--- src/rtl/button_press_classifier.sv ---
// Push-button front end: 2-flop synchroniser, debouncer and short/long/auto-repeat
// press classifier producing registered one-cycle pulses.
module button_press_classifier #(
  parameter int ACTIVE_HIGH     = 1,
  parameter int DEBOUNCE_CYCLES = 200,
  parameter int LONG_CYCLES     = 10000,
  parameter int REPEAT_CYCLES   = 2000,
  parameter int CNT_W           = 14
) (
  input  logic clk,
  input  logic reset,
  input  logic enable,
  input  logic btn_raw,
  output logic btn_level,
  output logic inc_short,
  output logic inc_long,
  output logic inc_repeat
);

  localparam logic             RAW_RELEASED = (ACTIVE_HIGH != 0) ? 1'b0 : 1'b1;
  localparam logic [CNT_W-1:0] DB_LAST      = CNT_W'(DEBOUNCE_CYCLES - 1);
  localparam logic [CNT_W-1:0] LONG_LAST    = CNT_W'(LONG_CYCLES - 1);
  localparam logic [CNT_W-1:0] REP_LAST     = CNT_W'(REPEAT_CYCLES - 1);
  localparam logic [CNT_W-1:0] CNT_ZERO     = {CNT_W{1'b0}};
  localparam logic [CNT_W-1:0] CNT_ONE      = CNT_W'(1);

  typedef enum logic [1:0] {
    IDLE  = 2'd0,
    PRESS = 2'd1,
    LONG  = 2'd2
  } state_t;

  logic             sync1_r;
  logic             sync2_r;
  logic             btn_sync_s;
  logic             btn_level_d_r;
  logic             rise_s;
  logic             fall_s;
  logic [CNT_W-1:0] db_cnt_r;
  logic [CNT_W-1:0] hold_cnt_r;
  logic [CNT_W-1:0] hold_cnt_nxt_s;
  logic [CNT_W-1:0] rep_cnt_r;
  logic [CNT_W-1:0] rep_cnt_nxt_s;
  state_t           state_r;
  state_t           state_nxt_s;
  logic             short_nxt_s;
  logic             long_nxt_s;
  logic             repeat_nxt_s;

  // Two-flop synchroniser on the raw pin; resets to the released level.
  always_ff @(posedge clk) begin
    if (reset) begin
      sync1_r <= RAW_RELEASED;
      sync2_r <= RAW_RELEASED;
    end else begin
      sync1_r <= btn_raw;
      sync2_r <= sync1_r;
    end
  end

  assign btn_sync_s = (ACTIVE_HIGH != 0) ? sync2_r : ~sync2_r;

  // Debouncer: accept a level change only after it has persisted long enough.
  always_ff @(posedge clk) begin
    if (reset) begin
      db_cnt_r      <= CNT_ZERO;
      btn_level     <= 1'b0;
      btn_level_d_r <= 1'b0;
    end else begin
      btn_level_d_r <= btn_level;
      if (btn_sync_s == btn_level) begin
        db_cnt_r <= CNT_ZERO;
      end else if (db_cnt_r == DB_LAST) begin
        btn_level <= ~btn_level;
        db_cnt_r  <= CNT_ZERO;
      end else begin
        db_cnt_r <= db_cnt_r + CNT_ONE;
      end
    end
  end

  assign rise_s = btn_level & ~btn_level_d_r;
  assign fall_s = ~btn_level & btn_level_d_r;

  // Classifier next-state and pulse decode; a release always beats a threshold tick.
  always_comb begin
    state_nxt_s    = state_r;
    hold_cnt_nxt_s = hold_cnt_r;
    rep_cnt_nxt_s  = rep_cnt_r;
    short_nxt_s    = 1'b0;
    long_nxt_s     = 1'b0;
    repeat_nxt_s   = 1'b0;
    if (!enable) begin
      state_nxt_s    = IDLE;
      hold_cnt_nxt_s = CNT_ZERO;
      rep_cnt_nxt_s  = CNT_ZERO;
    end else begin
      case (state_r)
        IDLE: begin
          hold_cnt_nxt_s = CNT_ZERO;
          rep_cnt_nxt_s  = CNT_ZERO;
          if (rise_s) begin
            state_nxt_s = PRESS;
          end else begin
            state_nxt_s = IDLE;
          end
        end
        PRESS: begin
          if (fall_s) begin
            short_nxt_s    = 1'b1;
            state_nxt_s    = IDLE;
            hold_cnt_nxt_s = CNT_ZERO;
          end else if (hold_cnt_r == LONG_LAST) begin
            long_nxt_s     = 1'b1;
            state_nxt_s    = LONG;
            hold_cnt_nxt_s = CNT_ZERO;
            rep_cnt_nxt_s  = CNT_ZERO;
          end else begin
            hold_cnt_nxt_s = hold_cnt_r + CNT_ONE;
          end
        end
        LONG: begin
          if (fall_s) begin
            state_nxt_s   = IDLE;
            rep_cnt_nxt_s = CNT_ZERO;
          end else if (rep_cnt_r == REP_LAST) begin
            repeat_nxt_s  = 1'b1;
            rep_cnt_nxt_s = CNT_ZERO;
          end else begin
            rep_cnt_nxt_s = rep_cnt_r + CNT_ONE;
          end
        end
        default: begin
          state_nxt_s    = IDLE;
          hold_cnt_nxt_s = CNT_ZERO;
          rep_cnt_nxt_s  = CNT_ZERO;
        end
      endcase
    end
  end

  // Classifier state, counters and registered pulse outputs.
  always_ff @(posedge clk) begin
    if (reset) begin
      state_r    <= IDLE;
      hold_cnt_r <= CNT_ZERO;
      rep_cnt_r  <= CNT_ZERO;
      inc_short  <= 1'b0;
      inc_long   <= 1'b0;
      inc_repeat <= 1'b0;
    end else begin
      state_r    <= state_nxt_s;
      hold_cnt_r <= hold_cnt_nxt_s;
      rep_cnt_r  <= rep_cnt_nxt_s;
      inc_short  <= short_nxt_s;
      inc_long   <= long_nxt_s;
      inc_repeat <= repeat_nxt_s;
    end
  end

endmodule

--- config.mk ---
export PLATFORM = asap7
export DESIGN_NAME = button_press_classifier
export DESIGN_NICKNAME = d
export VERILOG_FILES = /design/src/rtl/button_press_classifier.sv
export SDC_FILE = /design/constraint.sdc
export NUM_CORES = 1
export LEC_CHECK = 0
export CAP_MARGIN = 20
export CORE_MARGIN = 0.5
export CORE_UTILIZATION = 50
export CORNER = WC
export DETAILED_ROUTE_END_ITERATION = 10
export DONT_BUFFER_PORTS = 1
export PLACE_DENSITY = 0.79
export SETUP_SLACK_MARGIN = 20.0
export SLEW_MARGIN = 40
export SYNTH_ARGS = -nofsm -noshare
export SYNTH_HDL_FRONTEND = slang
export SYNTH_SLANG_ARGS = --single-unit
--- constraint.sdc ---
# times in ps, capacitances in fF
create_clock -name clk -period 440 [get_ports clk]
set_input_delay 44 -clock clk [delete_from_list [all_inputs] [get_ports clk]]
set_output_delay 44 -clock clk [all_outputs]
set_load 2 [all_outputs]
# --- Word-level counts from Yosys, hierarchy flattened ---
# Cells that the tools add are included.
classes:
  addsub: 3
  eq_ne: 10
  mux: 16
  bitwise: 8
  n_reduce_logical: 9
ops:
  columns: ["operator", "n"]
  rows:
  - ["$mux W14", 6]
  - ["$pmux W14 S2", 2]
  - ["$add A14 B1 Y14 const B", 3]
  - ["$eq A14 B11 Y1 const B", 1]
  - ["$eq A14 B14 Y1 const B", 1]
  - ["$eq A14 B8 Y1 const B", 1]
  - ["$reduce_or A4 Y1", 2]
  - ["$mux W2", 3]
  - ["$ne A2 B2 Y1 const B", 3]
  - ["$not A1 Y1", 6]
  - ["$pmux W2 S3", 1]
  - ["$reduce_and A2 Y1", 3]
  - ["$reduce_or A3 Y1", 2]
  - ["$mux W1", 4]
  - ["$ne A3 B3 Y1 const B", 1]
  - ["$and A1 B1 Y1", 2]
  - ["$eq A2 B1 Y1 const B", 1]
  - ["$eq A2 B2 Y1 const B", 1]
  - ["$logic_not A2 Y1", 1]
  - ["$reduce_or A2 Y1", 1]
  - ["$eq A1 B1 Y1", 1]
word_totals:
  register_bits: 51
  input_bits: 4

# --- Logic depth before layout (Yosys ltp) ---
# Gate-level depths: netlist of the first run.
depth:
  ltp_word: 4
  ltp_mapped: 8

# --- Worst setup path before layout of the first run ---
# OpenSTA, ideal clock, no wires.
synth_path:
  path_type: "flip-flop to flip-flop"
  start: "register db_cnt_r[0]"
  end: "register db_cnt_r[13]"
  setup_time_ps: 27.6
  t_arrival_ps: 450.9
  required_time_ps: 412.4
  slack_ps: -38.5
  stages_incl_launch_ff: 6
  n_path_buf: 0
  cell_sequence: "DFFHQNx1 OR5x2 OR5x1 OR5x1 XOR2x2 AND2x4"
synth_between:
  elab_chain_cells: 2
  elab_cells_between_ends: 3
synth_lines:
  columns: ["element", "line_no", "rtl"]
  rows:
  - ["start: declaration", "39", "logic [CNT_W-1:0] db_cnt_r;"]
  - ["start signal: assignment", "77", "db_cnt_r <= db_cnt_r + CNT_ONE;"]
  - ["parallel branches: the longest is 2 deep, another holds $add A14 B1 Y14", null, null]
# Several ways; the timed one is not identified.
# A chain may end at the register's enable or synchronous reset.

# --- Worst setup path in the final report of the first run ---
layout_path:
  start: "register db_cnt_r[3]"
  end: "register db_cnt_r[12]"
# Same word-level chain as after synthesis.

==> results of run 1 <==
-- worst max path at each step --
stage | start | cells past startpoint | slack (ps) | to
6_report | db_cnt_r[3] | 6 | -6 | db_cnt_r[12]
5_1_grt | db_cnt_r[4] | 6 | -16 | db_cnt_r[12]
3_5_place_dp | db_cnt_r[3] | 6 | -2 | db_cnt_r[12]
3_3_place_gp | db_cnt_r[4] | 6 | 7 | db_cnt_r[12]
2_1_floorplan | db_cnt_r[0] | 5 | -31 | db_cnt_r[13]
4_1_cts | db_cnt_r[3] | 6 | -9 | db_cnt_r[12]
-- worst max-delay path: cells and delay by family, from the launching register on --
kind          cells  cell delay, ps
buf+inv           1              38
simple gates      5             295
flops             1              93
-- power by group through the flow --
stage	logic [mW]	registers, mW	clock network, mW
after floorplan	0.00154	0.112	0
after global placement	0.00176	0.112	0
after detailed placement	0.00176	0.112	0
after CTS	0.00296	0.108	0.0548
after global routing	0.00329	0.108	0.0577
final	0.00316	0.108	0.0542
-- final cells by class --
| type | instances | area, µm² | area share (%) |
|---|---|---|---|
| inverter | 17 | 0.744 | 1.90 |
| timing repair buffer | 40 | 3.08 | 7.86 |
| tap | 60 | 1.75 | 4.47 |
| clock inverter | 1 | 0.0729 | 0.186 |
| clock buffer | 7 | 0.685 | 1.75 |
| multi-input combinational | 169 | 17.9 | 45.8 |
| sequential | 51 | 14.9 | 38.0 |
-- flip-flops by register name (all words and copies together) (netlist names) --
signal	count
btn_sync_s	1
inc_repeat	1
sync1_r	1
btn_level_d_r	1
hold_cnt_r	14
inc_long	1
rep_cnt_r	14
db_cnt_r	14
btn_level	1
inc_short	1
state_r	2
-- cells in the mapped netlist (3+ instances only) --
cell type and n:
AO21x1 4, AND4x1 3, NAND2x1 22, AND2x2 13, BUFx2 18, DFFHQNx1 51, OAI21x1 14, OR3x1 10
OA211x2 13, NOR2x1 8, OA21x2 6, OR5x1 5, AND3x1 24, OR4x1 13, INVx1 17, XOR2x2 5
OR2x2 9
-- metal layers --
metal / part of all wire (%) / up-vias
M7: 0 / -
M4: 6.5 / 8
M2: 44 / 1220
M1: - / 946
M6: 0 / 0
M5: 1.2 / 0
M3: 49 / 86
-- per-stage QoR --
step                setup TNS, ps  worst slack, ps
floorplan                    -150            -31.2
global placement                0             6.72
detailed placement          -2.37            -2.37
CTS                         -9.45            -9.45
global route                -30.1            -16.1
finish                      -12.5            -6.30
-- what timing repair did --
| item | CTS | global route |
|---|---|---|
| hold endpoints to repair | 21 | 0 |
| gates resized for setup | 2 | 3 |
| setup buffers | 3 | 6 |
| hold buffers | 8 | 0 |
| pin swaps | 7 | 6 |
| setup endpoints to repair | 16 | 21 |
| gates cloned | 0 | 1 |
-- cell families (layout without fill, tap and decap cells) --
family	after synthesis	in the layout	synth area share [%]
flip-flops	51	51	43.3
XOR/XNOR	7	7	3.27
buffers and inverters	35	65	5.98
AO/OA/AOI/OAI	44	44	15.4
AND/OR/NAND/NOR	117	118	32.1
==> results.yml, run 1 <==
finish:
  stdcell_area_um2: 39.1
  nets: 288
  fin_util_pct: 58.8
  final_common_cell: "DFFHQNx1"
  fill_cells: 343
  num_antenna_cells: 0
  fin_cells: 345
  drive_above_1_share_pct: 37.2
  syn2layout_area_growth_pct: 13.8
  layout.cells.most_common_list: "DFFHQNx1, BUFx2, AND3x1"
setup_path:
  critical_path_class: "reg -> reg"
  cp_slowest_stage_delay_ps: 94
  crit_fanout: 3
  rr_startpoint: "db_cnt_r[3]"
  start_kind: "register"
  reg2reg_slack_ps: -6
  worstPathArrival_ps: 511
  rr_endpoint: "db_cnt_r[12]"
  end_kind: "register"
  r2r_cells: 6
  critPathRequiredTime_ps: 505
  cp_cell_sequence: "OR5x2, OR5x1, BUFx3, OR4x1, NAND2x1, AND3x2"
  crit_slowest_cell: "DFFHQNx1"
hold_path:
  holdPathStages: 4
  min_from: "enable"
  hold_end: "rep_cnt_r[8]"
  hold_class: "in -> reg"
synthesis:
  syn_area_um2: 34.4
  synthArstFlopShare_pct: 0
  synth-seq-cells: 51
  post-synth-top-area-cell: "DFFHQNx1"
  ys_warn_count: 1
  synth_top_area_share_pct: 43.3
  synth_area_leaders: "DFFHQNx1, AND3x1, NAND2x1"
  post_synth_num_cell_types: 31
  synth_area_per_cell_um2: 0.135
  synthFlopType: "DFFHQNx1"
  syn-num-nets: 258
  syn_inst: 254
  ys_seq_area_share_pct: 43.3
routing:
  wl_m2_um: 222
  drc_errors: 0
  drt_first_pass_iters: 2
  ant_nets: 0
  dr_wl_m4_um: 33
  drt-vias-per-instance: 6.55
  wire_per_inst_um: 1.48
  via_count: 2260
  routed-wl-m3_um: 247
  drtIter0Drc: 36
  drt_wl_total_um: 509
timing:
  hold_ws_ps: 25.0
  hold_viol: 0
  rsz0062_at_grt: "yes"
  relSlewSlack_pct: 69.7
  worst_pin_slew_ps: 97.0
  setup_violations: 2
  fin_crit_ps: 446
  skew_ps: 10.3
  slew_viol_final: 0
  worst_slack_ps: -6.30
  post-route-period-util_pct: 101
  fmax_ghz: 2.24
placement:
  gp_congestion: 0.498
  placed_cells: 319
  port_buffers: 0
  hpwl_um: 349
  postPlaceCellArea_um2: 36.6
pwr:
  irDropWorstVdd_uv: 1630
  internal_power_mw: 0.130
  p_total_mw: 0.165
  pwr-share-clk_pct: 32.8
  p_sw_share_pct: 21.2
  combPwrFrac_pct: 1.9
  leakagePower_nw: 519
  p_sw_mw: 0.0351
  power_frac_seq_pct: 65.3
  p_per_area_mw_per_mm2: 4220
global_route:
  grt_max_degree: 18
  grtUsagem4_pct: 2.26
  overflow: 0
  busiest_layer: "M2"
  grt_pass1_vias: 2114
  gr-usage-m3_pct: 14.7
  m2_usage_pct: 18.7
  grt.total_usage_pct: 7.66
  grt_pass1_wl_um: 881
die:
  io_pins: 8
  core-area_um2: 66.5
  die-area_um2: 86.3
  die_h_um: 9.29
  die_w_um: 9.29
  initial_core_util_pct: 51.7
  num_rows: 30
clock_tree:
  root_buffer: "BUFx2"
  cts_tree: "built"
  clock_latency_ps: 87
  clk_path_buf_depth: 2
  cts-htree-levels: 2
  cts.clk_slew.worst_paths_ps: 68
  cts_made_buffers: 5
  clock-sinks: 51
status:
  violations: "setup timing"
  outcome: "complete, but fails checks"
job:
  max-cap-violations: 0
Power figures use the tool's default switching activity.
==> run 2, diff against run 1 <==
Settings changed: CORE_UTILIZATION 50 to 56, PLACE_DENSITY 0.79 to 0.86.
==> results.yml, run 2 (synthesis results as in run 1) <==
status:
  outcome: "complete, but fails checks"
  violations: "setup timing"
routing:
  wire_per_inst_um: 1.57
  drtIter0Drc: 25
  via_count: 2292
  ant_nets: 0
  drt_wl_total_um: 529
  drt-vias-per-instance: 6.78
  drt_first_pass_iters: 2
  drc_errors: 0
setup_path:
  path_delay_family: "simple AND/OR/NAND/NOR gates"
  critPathBufInv: 0
  end_kind: "register"
  worstPathArrival_ps: 518
  critPathRequiredTime_ps: 510
  cp_slowest_stage_delay_ps: 96
  cp_common_cell: "OR5x1"
  r2r_cells: 5
  crit_slowest_cell: "DFFHQNx1"
  cp_cell_sequence: "OR5x2, OR5x1, OR5x1, XOR2x2, AND2x4"
  crit_fanout: 2
  start_kind: "register"
  critical_path_class: "reg -> reg"
  cp.depth: 5
placement:
  postPlaceCellArea_um2: 36.6
  hpwl_um: 378
  gp_congestion: 0.507
  port_buffers: 0
timing:
  post-route-period-util_pct: 102
  hold_viol: 0
  hold_ws_ps: 17.5
  fin_crit_ps: 448
  slew_viol_final: 0
  rsz0062_at_grt: "yes"
  relSlewSlack_pct: 69.5
  setup_violations: 2
  worst_slack_ps: -7.74
  worst_pin_slew_ps: 97.6
  skew_ps: 10.3
  fmax_ghz: 2.23
finish:
  stdcell_area_um2: 39.3
  num_antenna_cells: 0
  top_regs: "db_cnt_r x14, hold_cnt_r x14, rep_cnt_r x14"
  nets: 285
  drive_above_1_share_pct: 36.5
  layout.cells.most_common_list: "DFFHQNx1, BUFx2, AND3x1"
  final_common_cell: "DFFHQNx1"
  fill_cells: 290
  fin_util_pct: 66.9
  syn2layout_area_growth_pct: 14.4
global_route:
  overflow: 0
  grt_pass1_vias: 2104
  grt_pass1_wl_um: 869
  grt.total_usage_pct: 8.64
  grt_max_degree: 18
die:
  die-area_um2: 78.1
  die_h_um: 8.84
  initial_core_util_pct: 58.5
  io_pins: 8
  num_rows: 28
  core-area_um2: 58.8
  die_w_um: 8.84
clock_tree:
  clk_path_buf_depth: 2
  root_buffer: "BUFx2"
  cts_tree: "built"
  clock-sinks: 51
  cts-htree-levels: 2
  clock_latency_ps: 89
  cts.clk_slew.worst_paths_ps: 77
  cts_made_buffers: 5
pwr:
  leakagePower_nw: 525
  p_total_mw: 0.194
  irDropWorstVdd_uv: 1710
  p_per_area_mw_per_mm2: 4940
hold_path:
  hold_class: "in -> reg"
  holdPathStages: 4
job:
  max-cap-violations: 0
run 2: final timing paths:
check / slack (ps) / to / start
min: 18 / btn_level_d_r / reset
max: -8 / db_cnt_r[13] / db_cnt_r[3]
max reg2reg: -8 / db_cnt_r[13] / db_cnt_r[3]
min reg2reg: 82 / rep_cnt_r[13] / rep_cnt_r[13]
run 2: area by class of cell:
cell class              count  area, µm²  area share [%]
well taps                  56       1.63            4.15
flip-flops and latches     51       14.9            37.8
clock inverters             1      0.117           0.297
repair buffers             37       2.80            7.12
inverters                  17      0.744            1.89
multi-input cells         169       17.9            45.6
clock buffers               7       1.24            3.15
run 2: what timing repair did:
action,in CTS,in global routing
setup buffers,2,2
hold buffers,8,0
pin swaps,6,5
gates resized for setup,1,1
setup endpoints to repair,5,18
gates cloned,0,1
endpoints found under the hold margin,22,0
run 2: where the power goes:
part           internal [mW]  switching, mW  total, mW
clock                 0.0465         0.0366     0.0831
sequential             0.108       0.000143      0.108
combinational        0.00130        0.00148    0.00315
total                  0.155         0.0383      0.194
run 2: metal layers:
layer	wire (µm)	global-route usage [%]	share of wire (%)
M7	0	0	0
M6	0	0	0
M5	8	2.67	1.5
M4	25	1.92	4.7
M3	272	17.7	51
M2	222	19.6	42
run 2: worst min-delay path, stage by stage:
cell and delay (ps):
BUFx2 19, BUFx2 35, BUFx2 31, NOR2x1 12
run 2: through the flow:
step	setup slack (ps)	TNS, ps	instances
5_1_grt	-12.4	-20.4	338
6_report	-7.74	-8.81	338
3_3_place_gp	9.89	0	317
4_1_cts	-7.70	-13.7	335
2_1_floorplan	-31.2	-150	254
3_5_place_dp	-2.11	-2.11	317
==> run 3, diff against run 2 <==
Settings changed: GPL_TIMING_DRIVEN from default to 0.
==> results.yml, run 3 (synthesis results as in run 1) <==
routing:
  drt_first_pass_iters: 3
  drt-vias-per-instance: 6.66
  via_count: 2376
  wire_per_inst_um: 1.57
  drt_wl_total_um: 561
  drc_errors: 0
  wl_m2_um: 222
  routed-wl-m3_um: 297
  top_layer_used: "M5"
  dr_wl_m4_um: 31
  drtIter0Drc: 10
  ant_nets: 0
placement:
  gp_congestion: 0.522
  pre_cts_ws_ps: -49.9
  postPlaceCellArea_um2: 36.1
  hpwl_um: 341
  port_buffers: 0
  placed_cells: 310
setup_path:
  start_kind: "register"
  critical_path_class: "reg -> reg"
  r2r_cells: 5
  worstPathArrival_ps: 525
  crit_fanout: 3
  critPathRequiredTime_ps: 521
  end_kind: "register"
finish:
  layout.cells.most_common_list: "BUFx2, DFFHQNx1, AND3x1"
  num_antenna_cells: 0
  nets: 304
  stdcell_area_um2: 40.8
  syn2layout_area_growth_pct: 18.6
  fin_cells: 357
  top_regs: "db_cnt_r x14, hold_cnt_r x14, rep_cnt_r x14"
  drive_above_1_share_pct: 40.9
pwr:
  combPwrFrac_pct: 1.8
  p_total_mw: 0.181
  p_sw_mw: 0.0405
  power_frac_seq_pct: 59.8
  internal_power_mw: 0.140
  irDropWorstVdd_uv: 1670
  p_per_area_mw_per_mm2: 4430
  pwr-share-clk_pct: 38.4
  leakagePower_nw: 560
  p_sw_share_pct: 22.4
timing:
  skew_ps: 12.8
  setup_violations: 2
  fmax_ghz: 2.25
  worst_slack_ps: -4.22
  rsz0062_at_grt: "yes"
  hold_viol: 0
  relSlewSlack_pct: 71.2
  post-route-period-util_pct: 101
  fin_crit_ps: 444
  slew_viol_final: 0
  tns_ps: -8.17
  worst_pin_slew_ps: 92.1
die:
  io_pins: 8
  initial_core_util_pct: 58.5
  die_w_um: 8.84
  die_h_um: 8.84
  core-area_um2: 58.8
  die-area_um2: 78.1
  num_rows: 28
job:
  max-cap-violations: 0
clock_tree:
  cts_made_buffers: 5
  clock_latency_ps: 92
  cts-htree-levels: 2
  clock-sinks: 51
  clk_path_buf_depth: 2
  root_buffer: "BUFx2"
  cts_tree: "built"
  cts.clk_slew.worst_paths_ps: 84
global_route:
  grt_max_degree: 19
  grt.total_usage_pct: 9.15
  overflow: 0
  grt_pass1_wl_um: 919
  grt_pass1_vias: 2212
status:
  outcome: "complete, but fails checks"
  violations: "setup timing"
hold_path:
  hold_class: "in -> reg"
  holdPathStages: 4
[run 3: changes by cell type in the layout (fill, tap and decap cells not counted)]
cell / before / now
BUFx2: 39 / 51
BUFx3: 2 / 8
CKINVDCx5p33: 0 / 2
BUFx24: 2 / 1
BUFx6f: 1 / 2
INVx1: 17 / 16
INVx2: 0 / 1
INVx6: 1 / 0
NOR3x2: 1 / 0
OA21x2: 6 / 7
[run 3: layout make-up]
class                   instances  area, µm²
inverters                      17      0.758
clock buffers                   6      0.802
repair buffers                 47       3.51
well taps                      56       1.63
multi-input cells             169       17.7
flip-flops and latches         51       14.9
plain buffers                   9      0.831
fillers                       281       18.0
clock inverters                 2      0.642
[run 3: final timing paths]
path	startpoint	end	slack [ps]
worst max-delay path	db_cnt_r[4]	db_cnt_r[13]	-4
worst min-delay path	btn_raw	sync1_r	18
worst max register to register	db_cnt_r[4]	db_cnt_r[13]	-4
worst min register to register	rep_cnt_r[13]	rep_cnt_r[13]	81
[run 3: what timing repair did]
item	in CTS	in global routing
endpoints found under the hold margin	16	1
gates resized for setup	6	6
hold buffers	8	1
setup buffers	26	11
endpoints found under the setup margin	34	19
pin swaps	13	27
gates cloned	2	0
[run 3: through the flow]
| stage | util, % | hold WS (ps) |
|---|---|---|
| 2_1_floorplan | - | 36.8 |
| 3_3_place_gp | 61.4 | 37.3 |
| 3_5_place_dp | 61.4 | 37.5 |
| 4_1_cts | 68.9 | 2.39 |
| 5_1_grt | 69.4 | 10.1 |
| 6_report | 69.4 | 17.9 |
[run 3: critical path, stage by stage (launching register included)]
cell	delay (ps)
DFFHQNx1	98
OR5x2	93
OR5x1	75
OR5x1	85
XOR2x2	56
AND2x4	27
[run 3: power by group through the flow]
stage	logic, mW	registers, mW	clock network, mW
3_5_place_dp	0.00170	0.112	0
2_1_floorplan	0.00154	0.112	0
5_1_grt	0.00336	0.108	0.0725
3_3_place_gp	0.00169	0.112	0
4_1_cts	0.00307	0.108	0.0698
6_report	0.00325	0.108	0.0694
[run 3: per-layer routing]
metal | vias up | track usage [%]
M7 | - | 0
M2 | 1290 | 20.4
M5 | 0 | 2.51
M1 | 979 | -
M6 | 0 | 0
M3 | 96 | 19.3
M4 | 11 | 1.92
